`src/rtl/vc_sram_req_resp_adapter.sv`:
```
// vc_sram_req_resp_adapter
//   Val/rdy front end for the synchronous 1rw SRAM. A request that fires drives
//   the SRAM ports in the same cycle. The read data comes back one cycle later
//   (stage S1). That data is either bypassed straight to the response port or
//   captured in a 2-entry response FIFO, so response backpressure never stalls
//   the SRAM.
//
// Ports
//   clk, reset_n                  clock, async active-low reset
//   req_val/req_rdy               request handshake
//   req_type                      0 = read, 1 = write
//   req_addr/req_data/req_byte_en request fields
//   resp_val/resp_rdy             response handshake
//   resp_type/resp_data           response (data is zero for writes)
//   sram_*                        direct connection to the SRAM macro
module vc_sram_req_resp_adapter #(
  parameter  int p_mem_sz    = 32,
  parameter  int p_data_sz   = 32,
  localparam int c_addr_sz   = $clog2(p_mem_sz),
  localparam int c_num_bytes = (p_data_sz + 7) / 8
) (
  input  logic                   clk,
  input  logic                   reset_n,
  input  logic                   req_val,
  output logic                   req_rdy,
  input  logic                   req_type,
  input  logic [c_addr_sz-1:0]   req_addr,
  input  logic [p_data_sz-1:0]   req_data,
  input  logic [c_num_bytes-1:0] req_byte_en,
  output logic                   resp_val,
  input  logic                   resp_rdy,
  output logic                   resp_type,
  output logic [p_data_sz-1:0]   resp_data,
  output logic                   sram_en,
  output logic                   sram_write_en,
  output logic [c_num_bytes-1:0] sram_byte_en,
  output logic [c_addr_sz-1:0]   sram_addr,
  output logic [p_data_sz-1:0]   sram_write_data,
  input  logic [p_data_sz-1:0]   sram_read_data
);

  typedef struct packed {
    logic                 typ;
    logic [p_data_sz-1:0] data;
  } resp_t;

  logic       fire;
  logic       s1_val, s1_type;
  resp_t      s1_resp, head, q_mem [2];
  logic       q_rd, q_wr;
  logic [1:0] q_cnt;
  logic       q_ne, enq, deq;

  // Credit check uses only registered state, so resp_rdy never reaches req_rdy.
  // s1 + queue never exceeds 2, which makes FIFO overflow impossible.
  assign req_rdy = ({1'b0, s1_val} + q_cnt) < 2'd2;
  assign fire    = req_val && req_rdy;

  assign sram_en         = fire;
  assign sram_write_en   = fire && req_type;
  assign sram_addr       = req_addr;
  assign sram_write_data = req_data;
  assign sram_byte_en    = req_byte_en;

  // The SRAM returns read-before-write data on writes; drop it.
  assign s1_resp.typ  = s1_type;
  assign s1_resp.data = s1_type ? '0 : sram_read_data;

  assign q_ne = (q_cnt != 2'd0);
  assign head = q_mem[q_rd];

  // The queue head has priority. Otherwise S1 data is bypassed in the cycle it appears.
  assign resp_val  = q_ne || s1_val;
  assign resp_type = q_ne ? head.typ  : s1_resp.typ;
  assign resp_data = q_ne ? head.data : s1_resp.data;

  // S1 data must be captured unless it leaves via the bypass this cycle.
  // Holding it in the FIFO also keeps resp_data stable during a stall, because
  // sram_read_data is valid only for that one cycle.
  assign deq = q_ne && resp_rdy;
  assign enq = s1_val && (q_ne || !resp_rdy);

  always_ff @(posedge clk or negedge reset_n) begin
    if (!reset_n) begin
      s1_val  <= 1'b0;
      s1_type <= 1'b0;
      q_rd    <= 1'b0;
      q_wr    <= 1'b0;
      q_cnt   <= 2'd0;
    end else begin
      s1_val <= fire;
      if (fire) s1_type <= req_type;
      if (enq)  q_wr <= ~q_wr;
      if (deq)  q_rd <= ~q_rd;
      case ({enq, deq})
        2'b10:   q_cnt <= q_cnt + 2'd1;
        2'b01:   q_cnt <= q_cnt - 2'd1;
        default: q_cnt <= q_cnt;
      endcase
    end
  end

  // FIFO storage needs no reset; entries are qualified by q_cnt.
  always_ff @(posedge clk) begin
    if (enq) q_mem[q_wr] <= s1_resp;
  end

endmodule

```
`config.mk`:
```
export PLATFORM = asap7
export DESIGN_NAME = vc_sram_req_resp_adapter
export DESIGN_NICKNAME = d
export VERILOG_FILES = /design/src/rtl/vc_sram_req_resp_adapter.sv
export SDC_FILE = /design/constraint.sdc
export NUM_CORES = 1
export LEC_CHECK = 0
export BUFFER_PORTS_ARGS = -buffer_cell BUFx2_ASAP7_75t_R
export CAP_MARGIN = 20
export CORE_MARGIN = 1
export CORE_UTILIZATION = 56
export CORNER = TC
export CTS_CLUSTER_DIAMETER = 8
export CTS_CLUSTER_SIZE = 16
export DETAILED_ROUTE_END_ITERATION = 10
export PLACE_DENSITY_LB_ADDON = 0.15
export SLEW_MARGIN = 0
export SYNTH_ARGS = -nofsm -noshare
export SYNTH_HDL_FRONTEND = slang
export SYNTH_SLANG_ARGS = --single-unit
```
`constraint.sdc`:
```
# times in ps, capacitances in fF
create_clock -name clk -period 470 [get_ports clk]
set_input_delay 23.5 -clock clk [delete_from_list [all_inputs] [get_ports clk]]
set_output_delay 23.5 -clock clk [all_outputs]
set_load 1 [all_outputs]
```
## Word level (Yosys, flattened, before mapping)

Memories as Yosys holds them, arrays and structs flattened.
Cells that the tools add are included.

- Register bits after elaboration: 6
- Bits in writable memories: 66
- Input bits: 78
- Output and inout port bits: 78
- Word-level logic and storage cells: 29
- Memories kept: 1

- $add $sub $neg: 3
- $lt $le $gt $ge: 1
- Eq/ne operators: 2
- Mux-type cells: 6
- Bitwise gates (word level): 2
- Reduce and logical (&&, ||, !) cells: 9

Memories:

| name | words | bits a word | read ports | clocked after memory_dff | wr ports | RTL line | text |
|---|---|---|---|---|---|---|---|
| q_mem | 2 | 33 | 1 | 0 | 1 | 49 | `resp_t s1_resp, head, q_mem [2];` |

Operator list:

| operator | count |
|---|---|
| two-way mux 32 bit | 2 |
| logical AND 1 bit | 4 |
| case mux 2 bit (2 select lines) | 1 |
| nonzero test 2 bit | 2 |
| two-way mux 1 bit | 3 |
| adder 1 x 2 -> 2 bit | 1 |
| adder 2 x 1 -> 2 bit (second input constant) | 1 |
| == test 2 x 1 -> 1 bit (second input constant) | 1 |
| == test 2 bit (second input constant) | 1 |
| logical OR 1 bit | 2 |
| less-than comparator 2 bit (second input constant) | 1 |
| NOT 1 bit | 2 |
| subtractor 2 x 1 -> 2 bit (second input constant) | 1 |
| logical NOT 1 bit | 1 |

## Logic depth before layout (Yosys ltp)

Gate-level depths: netlist (run 1).

- Word-level depth: 5
- Gate-level depth with buffers: 5
- Gate-level depth less buffers: 3

## Worst setup path after synthesis (run 1)

Ideal clock, no wire load.

- Kind: reg2out
- Start: reg q_rd
- End: out resp_data[10]
- Arrival time: 194.2 ps
- Required time: 446.5 ps
- Path slack: 252.3 ps
- Cell stages (with the launch flop): 5
- Buffers on the path: 2
- Cell sequence: DFFASRHQNx1 BUFx2 BUFx2 OA211x2 AO21x1

- Longest elaborated chain between the ends: 2

RTL lines:

| item | RTL line | text |
|---|---|---|
| start: declaration | 50 | `logic q_rd, q_wr;` |
| start signal: assignment | 94 | `if (deq) q_rd <= ~q_rd;` |
| memory (2 x 33 bit) | - |  |
| two-way mux 32 bit | 75 | `assign resp_data = q_ne ? head.data : s1_resp.data;` |
| end: declaration | 33 | `output logic [p_data_sz-1:0] resp_data,` |

Every way passes these cells.

## Final worst setup path (run 1)

- Start: reg q_cnt[0]
- End: out resp_data[26]

- Longest elaborated chain between the ends: 2

RTL lines:

| item | RTL line | text |
|---|---|---|
| start: declaration | 51 | `logic [1:0] q_cnt;` |
| start signal: assignment | 96 | `2'b10: q_cnt <= q_cnt + 2'd1;` |
| start signal: assignment | 97 | `2'b01: q_cnt <= q_cnt - 2'd1;` |
| start signal: assignment | 98 | `default: q_cnt <= q_cnt;` |
| nonzero test 2 bit | 69 | `assign q_ne = (q_cnt != 2'd0);` |
| two-way mux 32 bit | 75 |  |

Every way passes these cells.

==> summary.txt, run 1 <==
Power
  – Final Power: between 1 and 1.5 mW
  – Power Dens Cells: 18200 nW/um^2
  – Leakage power: 52.6 nW
  – VDD IR max: 5810 uV

Job
  – Max Cap Viol: 0

Floorplan
  – Die Span X: ~12 um
  – Row count: 38
  – Die H: ~12 um
  – Area of the die: 153 sq um
  – Core Area: 106 sq um
  – Ports: 156
  – Starting Density: 0.567

Routing
  – Drt first pass iters: 3
  – Number of DRC markers in iteration 0: 98
  – WL/cell: 1.90 um
  – Routed wire length: around 1200 um
  – Via Count: 4517
  – Detailed-route vias per instance: 7.07
  – Post-route DRC: 0
  – Antenna viol nets, final: 0

Global route
  – Vias in the first global route: 4246
  – Grt total ovfl: 0
  – Grt M4 use: 0.0317
  – GR M3 Demand/Resource: 0.191
  – Maximum number of pins on one net before global-route repair: 47
  – GRT Resource Usage Total: 0.0986
  – First-pass GRT wire length: 1940 um
  – GRT busiest layer: M2
  – Grt M2 use: 0.221

STA
  – Measured slew at the worst slew-check pin: 211 ps
  – Fmax: 2470 MHz
  – Setup TNS: 0 ps
  – Slew Viols, Final: 0
  – Worst Skew: 7.34 ps
  – Min Tclk post-route: between 400 and 500 ps
  – RSZ-0062 raised after global routing: false
  – Final period utilization: 0.862
  – Final hold vios: 0
  – Slew Limit Headroom: 0.341
  – Setup Viol. Count Final: 0

Yosys
  – Mean post-synth cell area: 0.119 sq um
  – XOR/XNOR share of the synthesized area: 0.00801
  – Sequential share of the synthesized area: 0.358
  – Number of synthesized register bits: 72
  – Compound-Gate Fraction of Synth Area: 0.280
  – Yosys warns: 1
  – Netlist Area Pre-Place: around 60 sq um
  – Netlist cell types: 25
  – Syn Inst Count: roughly 510
  – Post-synthesis simple-gate area fraction: 0.196
  – Adder-Cell Fraction of Synth Area: 0
  – Largest family of logic cells by synthesized area: compound AO/OA/AOI/OAI gates

Layout
  – Area grow syn2layout: 10.1%
  – Number of fill cells in the layout: 614
  – Fraction of layout cells with a size suffix above 1: 0.485
  – Fin util: 0.625
  – # nets final: 636
  – Diodes inserted: 0

Clock tree
  – PostCTS Resize Cnt: 0
  – Skew-Pair Late Insertion Delay: between 60 and 70 ps
  – H-tree depth reported by CTS: 3
  – Clk pin slew, worst setup/hold paths: 38 ps
  – CTS tree: built
  – Root Buffer: BUFx2
  – Num Clock Sinks: 72
  – Total CTS buffers: 9
  – CTS max path bufs: 2

Place
  – IO Port Bufs: 73
  – Post-DP HPWL: between 700 and 800 um
  – Final Wtd Congestion: ~0.52

Worst setup path
  – R2R Setup Slk: 156 ps
  – Critical path launch point type: flop
  – Crit end category: output port
  – Required arrival time at the worst endpoint: about 450 ps
  – Arrival time at the worst endpoint: ~380 ps
  – Max FO, Critical Path: 34
  – CP Class: flop to output port

Status
  – Outcome: completed

Hold path
  – Hold WC Path Type: input port to flop
## power breakdown
part | internal (mW) | switching [mW]
Sequential | 0.356 | 0.0701
Combinational | 0.358 | 0.309
Clock | 0.0495 | 0.0628
Total | 0.763 | 0.442
## Yosys cell counts
library cell  instances  share of area
OAI21x1              12          0.023
INVx1                62          0.045
XNOR2x2               3         0.0080
OR3x1                34          0.050
DFFASRHQNx1           6          0.038
AOI211x1              1         0.0029
NOR2x2                1         0.0024
AO31x2                1         0.0039
BUFx6f                7          0.017
AO21x1               37          0.054
NOR2x1                2         0.0029
BUFx2                69          0.084
OR4x1                 1         0.0017
TIEHIx1               1        0.00073
AND2x2               35          0.051
BUFx3                 7          0.010
OA211x2              34          0.066
AO22x1                3         0.0066
AO22x2               20          0.049
AND3x1               23          0.034
AOI21x1               1         0.0019
OR2x6                 1         0.0029
DFFHQNx1             66           0.32
NAND2x1              36          0.052
OA21x2               43          0.073
## worst paths after layout
check,startpoint,endpoint,cells after the start
worst min register to register,q_mem[0][32],q_mem[0][32],2
min in group asynchronous,reset_n,q_cnt[0],5
worst max-delay path,q_cnt[0],resp_data[26],4
worst min-delay path,sram_read_data[9],q_mem[0][9],4
worst max register to register,s1_val,q_mem[1][21],4
max in group asynchronous,reset_n,s1_val,5
## registers in the layout (all words and copies together) (netlist names)
name     count
q_cnt        2
q_mem       66
q_rd         1
q_wr         1
s1_type      1
s1_val       1
## routing by layer
layer	wire, um	vias to the layer above
M1	-	1743
M2	466	2377
M3	562	273
M4	123	110
M5	61	14
M6	3	0
M7	0	-
## timing repair
item	4_1_cts	5_1_grt
setup buffers	0	0
hold buffers	39	0
endpoints found under the hold margin	40	0
## placed cells by master, fill, tap and decap left out
master | synthesis | final
AND2x2 | 35 | 35
AND3x1 | 23 | 23
AO21x1 | 37 | 37
AO22x1 | 3 | 3
AO22x2 | 20 | 20
AO31x2 | 1 | 1
AOI211x1 | 1 | 1
AOI21x1 | 1 | 1
BUFx10 | 0 | 2
BUFx2 | 69 | 123
BUFx3 | 7 | 7
BUFx4f | 0 | 2
DFFASRHQNx1 | 6 | 6
DFFHQNx1 | 66 | 66
INVx1 | 62 | 62
INVx3 | 0 | 1
NAND2x1 | 36 | 36
NOR2x1 | 2 | 2
NOR2x2 | 1 | 1
OA211x2 | 34 | 34
OA21x2 | 43 | 43
OAI21x1 | 12 | 12
OR2x6 | 1 | 1
OR3x1 | 34 | 34
OR4x1 | 1 | 1
TIEHIx1 | 1 | 6
XNOR2x2 | 3 | 3
## stage by stage
stage | hold WS, ps | cells | area [sq um] | setup slack [ps]
floorplan | 2.34 | 511 | 60.3 | 252
global placement | 22.6 | 584 | 61.7 | 151
detailed placement | 22.5 | 584 | 61.7 | 147
CTS | 4.72 | 639 | 66.1 | 70.6
global route | 0.788 | 639 | 66.1 | 50.6
finish | 6.52 | 639 | 66.1 | 64.8
## worst max-delay path, cell delays in order (launching register included)
cell and delay (ps):
DFFASRHQNx1 97, NAND2x1 90, OA211x2 78, AO21x1 25, BUFx2 21
## cell families (layout without fill, tap and decap cells)
kind of cell	Yosys count	count (layout)
AOI/OAI and AO/OA	152	152
xor gates and xnor gates	3	3
DFF	72	72
other	1	6
and+or+nand+nor	133	133
buffers and inverters	145	197
## cell type report
cell class | count | area, sq um | area share
tie cells | 6 | 0.262 | 0.00397
well taps | 76 | 2.22 | 0.0335
inverters | 62 | 2.71 | 0.0410
clock buffers | 15 | 1.44 | 0.0218
repair buffers | 119 | 8.78 | 0.133
flip-flops and latches | 72 | 21.5 | 0.326
clock inverters | 1 | 0.0729 | 0.00110
multi-input cells | 288 | 29.1 | 0.440
No activity file was read; power rests on OpenSTA's default activity.
==> inputs of run 2 (changes only) <==
--- a/config.mk
+++ b/config.mk
@@ -14,6 +14,7 @@
 export CTS_CLUSTER_SIZE = 16
 export DETAILED_ROUTE_END_ITERATION = 10
 export PLACE_DENSITY_LB_ADDON = 0.15
+export RECOVER_POWER = 50
 export SLEW_MARGIN = 0
 export SYNTH_ARGS = -nofsm -noshare
 export SYNTH_HDL_FRONTEND = slang
==> run 2 against run 1 <==
Against the previous run:
- routed wire length is essentially flat
- sequential share of layout area is essentially flat
- register-to-register slack lost 48 ps
- flip-flop and latch count is the same
- count of clock-buffer cells in the layout is the same
- combinational power is essentially flat
- largest power group unchanged
- cell area shrank 0.13%
- critical path depth is the same
- maximum frequency shrank 0.32%
==> summary.txt, run 2 (synthesis results as in run 1) <==
Status
  – Outcome: completed

Layout
  – Number of fill cells in the layout: a little over 600
  – Layout Cells excl Fill: 639
  – Area grow syn2layout: 9.96%
  – Diodes inserted: 0
  – Most common cell after layout, fill and taps aside: BUFx2
  – Largest regs: q_mem: 66 flops, q_cnt: 2 flops
  – Top reg by flops: q_mem
  – Commonest cells after routing, fill and taps aside: BUFx2, DFFHQNx1, INVx1, OA21x2, AO21x1
  – # nets final: 636
  – Fraction of layout cells with a size suffix above 1: 0.483
  – Max reg flops: 66

Power
  – Power Internal: between 700 and 800 uW
  – Net switching power: ~440 uW
  – Leakage power: 52.5 nW
  – Switching share of power: 0.366
  – Combinational power share: 0.554
  – VDD IR max: 5810 uV
  – Clock Power Share: 0.093
  – Power Dens Cells: around 18000 nW/um^2
  – Seq pwr share: 0.354

Routing
  – Routed wire length: 1220 um
  – Detailed-route vias per instance: 7.05
  – Antenna viol nets, final: 0
  – M3 routed WL: 558 um
  – DR WL M4: 130 um
  – M2 Routed Length: 464 um
  – Drt first pass iters: 4
  – Number of DRC markers in iteration 0: 88
  – Post-route DRC: 0
  – WL/cell: roughly 1.9 um
  – Via Count: about 4500

STA
  – Measured slew at the worst slew-check pin: 260 ps
  – Final hold vios: 0
  – Setup TNS: 0 ps
  – Fmax: 2460 MHz
  – Worst Skew: roughly 7.0 ps
  – Slew Viols, Final: 0
  – Min Tclk post-route: 406 ps
  – RSZ-0062 raised after global routing: false
  – Final period utilization: 0.865
  – Setup Viol. Count Final: 0
  – Slew Limit Headroom: 0.188

Place
  – Post-DP HPWL: 752 um
  – Placed cells: approximately 600
  – Final Wtd Congestion: 0.523
  – IO Port Bufs: 73

Clock tree
  – CTS max path bufs: 2
  – Num Clock Sinks: between 70 and 80
  – Skew-Pair Late Insertion Delay: 65 ps
  – H-tree depth reported by CTS: 3
  – CTS tree: built
  – Clk pin slew, worst setup/hold paths: 37 ps
  – Root Buffer: BUFx2
  – Total CTS buffers: 9
  – Setup repair bufs after CTS: 0

Worst setup path
  – Arrival time at the worst endpoint: 383 ps
  – Max FO, Critical Path: 34
  – Crit end category: output port
  – Critical path launch point type: flop
  – Required arrival time at the worst endpoint: around 450 ps
  – CP Class: flop to output port
  – R2R Setup Slk: 109 ps

Global route
  – Grt total ovfl: 0
  – GRT Resource Usage Total: 0.0986
  – Maximum number of pins on one net before global-route repair: 47
  – First-pass GRT wire length: 1940 um
  – Vias in the first global route: 4246

Floorplan
  – Die Span X: 12.4 um
  – Starting Density: 0.567
  – Area of the die: 153 sq um
  – Row count: 38
  – Die H: 12.4 um
  – Core Area: 106 sq um
  – Ports: 156

Job
  – Max Cap Viol: 0

Hold path
  – Hold WC Path Type: input port to flop
run 2: cell count changes in the layout (fill, tap and decap cells not counted):
cell    before  now
BUFx3        7    5
BUFx2      123  125
NOR2x2       1    0
NOR2x1       2    3
run 2: path summary, 6_finish.rpt:
check / depth (start not counted) / from / end
max: 4 / q_cnt[0] / resp_data[26]
min: 4 / sram_read_data[12] / q_mem[0][12]
max reg2reg: 2 / q_wr / q_mem[1][21]
min reg2reg: 2 / q_mem[0][32] / q_mem[0][32]
max in group asynchronous: 5 / reset_n / s1_val
min in group asynchronous: 5 / reset_n / q_cnt[0]
run 2: stage by stage:
step	cell area, sq um	util	power [mW]	hold slack (ps)	setup slack (ps)
floorplan	60.3	-	0.998	2.34	252
global placement	61.7	0.583	1.09	22.6	151
detailed placement	61.7	0.583	1.10	22.5	147
CTS	66.1	0.625	1.21	4.72	70.6
global route	66.0	0.624	1.25	0.788	50.6
finish	66.0	0.624	1.20	6.97	63.5
run 2: per-layer routing:
metal / vias up / global-route usage / share of wire
M6: 0 / 0.00374 / 0.0025
M7: - / 0 / 0
M1: 1743 / - / -
M5: 14 / 0.0375 / 0.048
M3: 295 / 0.191 / 0.46
M2: 2345 / 0.221 / 0.38
M4: 108 / 0.0317 / 0.11
run 2: area by class of cell:
type	instances	area, sq um	share of cell area
Timing Repair Buffer	119	8.75	0.133
Clock buffer	15	1.44	0.0219
Tie cell	6	0.262	0.00398
Sequential cell	72	21.5	0.326
Inverter	62	2.71	0.0411
Tap cell	76	2.22	0.0336
Clock inverter	1	0.0729	0.00110
Multi-Input combinational cell	288	29.0	0.440
run 2: worst max-delay path, cell delays in order, from the launching register on:
cell and delay (ps):
DFFASRHQNx1 96, NAND2x1 90, OA211x2 79, AO21x1 25
BUFx2 21
run 2: timing repair:
action	4_1_cts	5_1_grt
endpoints found under the hold margin	40	0
resized for setup	0	0
hold buffers	39	0
run 2: power by group through the flow:
stage / combinational (mW) / sequential, mW / clock, mW
after global placement: 0.657 / 0.435 / 0
after global routing: 0.701 / 0.431 / 0.119
final: 0.666 / 0.425 / 0.112
after floorplan: 0.587 / 0.411 / 0
after CTS: 0.669 / 0.426 / 0.112
after detailed placement: 0.660 / 0.435 / 0
==> inputs of run 3 (changes only) <==
--- a/config.mk
+++ b/config.mk
@@ -13,7 +13,7 @@
 export CTS_CLUSTER_DIAMETER = 8
 export CTS_CLUSTER_SIZE = 16
 export DETAILED_ROUTE_END_ITERATION = 10
-export PLACE_DENSITY_LB_ADDON = 0.15
+export PLACE_DENSITY = 0.87
 export RECOVER_POWER = 50
 export SLEW_MARGIN = 0
 export SYNTH_ARGS = -nofsm -noshare
==> run 3 against run 2 <==
Against the previous run:
- critical path depth is the same
- count of clock-buffer cells in the layout shrank 2
- final cell count grew 0.94%
- worst setup slack gained 0.97 ps
- first-iteration DRC count grew 69%
- register-to-register slack lost 8 ps
- clock skew shrank 1.4 ps
- clock power grew 47%
- cell area grew 1.9%
- maximum frequency grew 0.24%
- global-route usage shrank 0.23 points
- sequential share of layout area shrank 0.61 points
==> summary.txt, run 3 (synthesis results as in run 1) <==
Job
  – Max Cap Viol: 0

Worst setup path
  – Arrival time at the worst endpoint: approximately 380 ps
  – Critical path launch point type: flop
  – Required arrival time at the worst endpoint: 447 ps
  – CP Class: flop to output port
  – Crit end category: output port
  – Max FO, Critical Path: 34

STA
  – Worst Skew: 5.62 ps
  – Measured slew at the worst slew-check pin: 249 ps
  – Final hold vios: 0
  – RSZ-0062 raised after global routing: false
  – Fmax: 2470 MHz
  – Slew Viols, Final: 0
  – Min Tclk post-route: 406 ps
  – Final period utilization: 0.863
  – Setup TNS: 0 ps
  – Setup Viol. Count Final: 0
  – Slew Limit Headroom: 0.221

Layout
  – Largest regs: q_mem: 66 flops, q_cnt: 2 flops
  – Commonest cells after routing, fill and taps aside: BUFx2, DFFHQNx1, INVx1, OA21x2, AO21x1
  – Top reg by flops: q_mem
  – Max reg flops: 66
  – Layout Cells excl Fill: 645
  – Most common cell after layout, fill and taps aside: BUFx2
  – Fraction of layout cells with a size suffix above 1: 0.489
  – Area grow syn2layout: 12.1%
  – Diodes inserted: 0
  – # nets final: 642

Global route
  – Grt total ovfl: 0
  – Vias in the first global route: 4279
  – First-pass GRT wire length: around 1900 um
  – GRT Resource Usage Total: 0.0963
  – Maximum number of pins on one net before global-route repair: 57

Power
  – Switching share of power: 0.358
  – Leakage power: 54.4 nW
  – Power Internal: 807 uW
  – Clock Power Share: 0.131
  – Seq pwr share: 0.330
  – Final Power: 1.26 mW
  – Power Dens Cells: about 19000 nW/um^2
  – Combinational power share: 0.539
  – Net switching power: 451 uW
  – VDD IR max: 6320 uV

Hold path
  – Hold WC Path Type: input port to flop

Place
  – IO Port Bufs: 73
  – Post-DP HPWL: roughly 770 um
  – Placed cells: 583
  – Final Wtd Congestion: about 0.52

Clock tree
  – CTS max path bufs: 2
  – Root Buffer: BUFx2
  – CTS tree: built
  – Setup repair bufs after CTS: 0
  – H-tree depth reported by CTS: 3
  – Total CTS buffers: 9
  – Clk pin slew, worst setup/hold paths: 40 ps
  – Num Clock Sinks: 72
  – Skew-Pair Late Insertion Delay: 65 ps

Routing
  – Via Count: between 4000 and 5000
  – Drt first pass iters: 4
  – Antenna viol nets, final: 0
  – WL/cell: 1.85 um
  – Number of DRC markers in iteration 0: roughly 150
  – Detailed-route vias per instance: 6.96
  – Routed wire length: about 1200 um
  – Post-route DRC: 0

Floorplan
  – Ports: approximately 160
  – Core Area: 106 sq um
  – Row count: 38
  – Die Span X: 12.4 um
  – Area of the die: 153 sq um
  – Starting Density: 0.567
  – Die H: 12.4 um

Status
  – Outcome: completed
run 3: changes by cell type in the layout (fill, tap and decap cells not counted), sizes merged:
cell  before  now
BUF      134  138
INV       63   65
run 3: path summary, 6_finish.rpt:
kind                                         start             to  slack, ps  cells past startpoint
worst max-delay path                      q_cnt[0]  resp_data[18]         64                      4
worst min-delay path            sram_read_data[16]   q_mem[0][16]          4                      4
worst max register to register              s1_val   q_mem[1][12]        101                      3
worst min register to register         q_mem[0][6]    q_mem[0][6]         65                      2
max in group asynchronous                  reset_n           q_rd        442                      5
min in group asynchronous                  reset_n       q_cnt[0]          7                      5
run 3: repair_timing:
action | in CTS | in global routing
endpoints found under the hold margin | 40 | 6
hold buffers | 40 | 6
resized for setup | 0 | 0
run 3: per-layer routing:
| layer | track usage | up-vias | routed length, um |
|---|---|---|---|
| M4 | 0.0317 | 118 | 131 |
| M7 | 0 | - | 0 |
| M2 | 0.206 | 2310 | 426 |
| M3 | 0.196 | 299 | 572 |
| M5 | 0.0348 | 8 | 61 |
| M6 | 0.00250 | 0 | 1 |
| M1 | - | 1755 | - |
run 3: power groups by stage:
stage | registers (mW) | clock network [mW] | logic [mW]
finish | 0.415 | 0.165 | 0.679
global placement | 0.424 | 0 | 0.659
floorplan | 0.411 | 0 | 0.587
detailed placement | 0.425 | 0 | 0.668
CTS | 0.416 | 0.165 | 0.677
global route | 0.420 | 0.171 | 0.711
run 3: area by class of cell:
class                   count  area, sq um
fillers                   562         38.5
multi-input cells         288         29.0
flip-flops and latches     72         21.5
repair buffers            125         9.20
inverters                  62         2.71
well taps                  76         2.22
clock buffers              13         2.17
tie cells                   6        0.262
clock inverters             3        0.248
run 3: worst max-delay path: stages, from the launching register on:
cell and delay, ps:
DFFASRHQNx1 97, NAND2x1 89, OA211x2 77, AO21x1 27
BUFx2 22
run 3: metrics by stage:
stage               setup WS [ps]   util  hold slack (ps)  instance area [sq um]
finish                       64.5  0.636             4.49                   67.3
global placement              139  0.583             21.0                   61.7
global route                 50.8  0.636           0.0852                   67.3
floorplan                     252      -             2.34                   60.3
CTS                          67.6  0.633             2.19                   67.0
detailed placement            136  0.583             21.4                   61.7
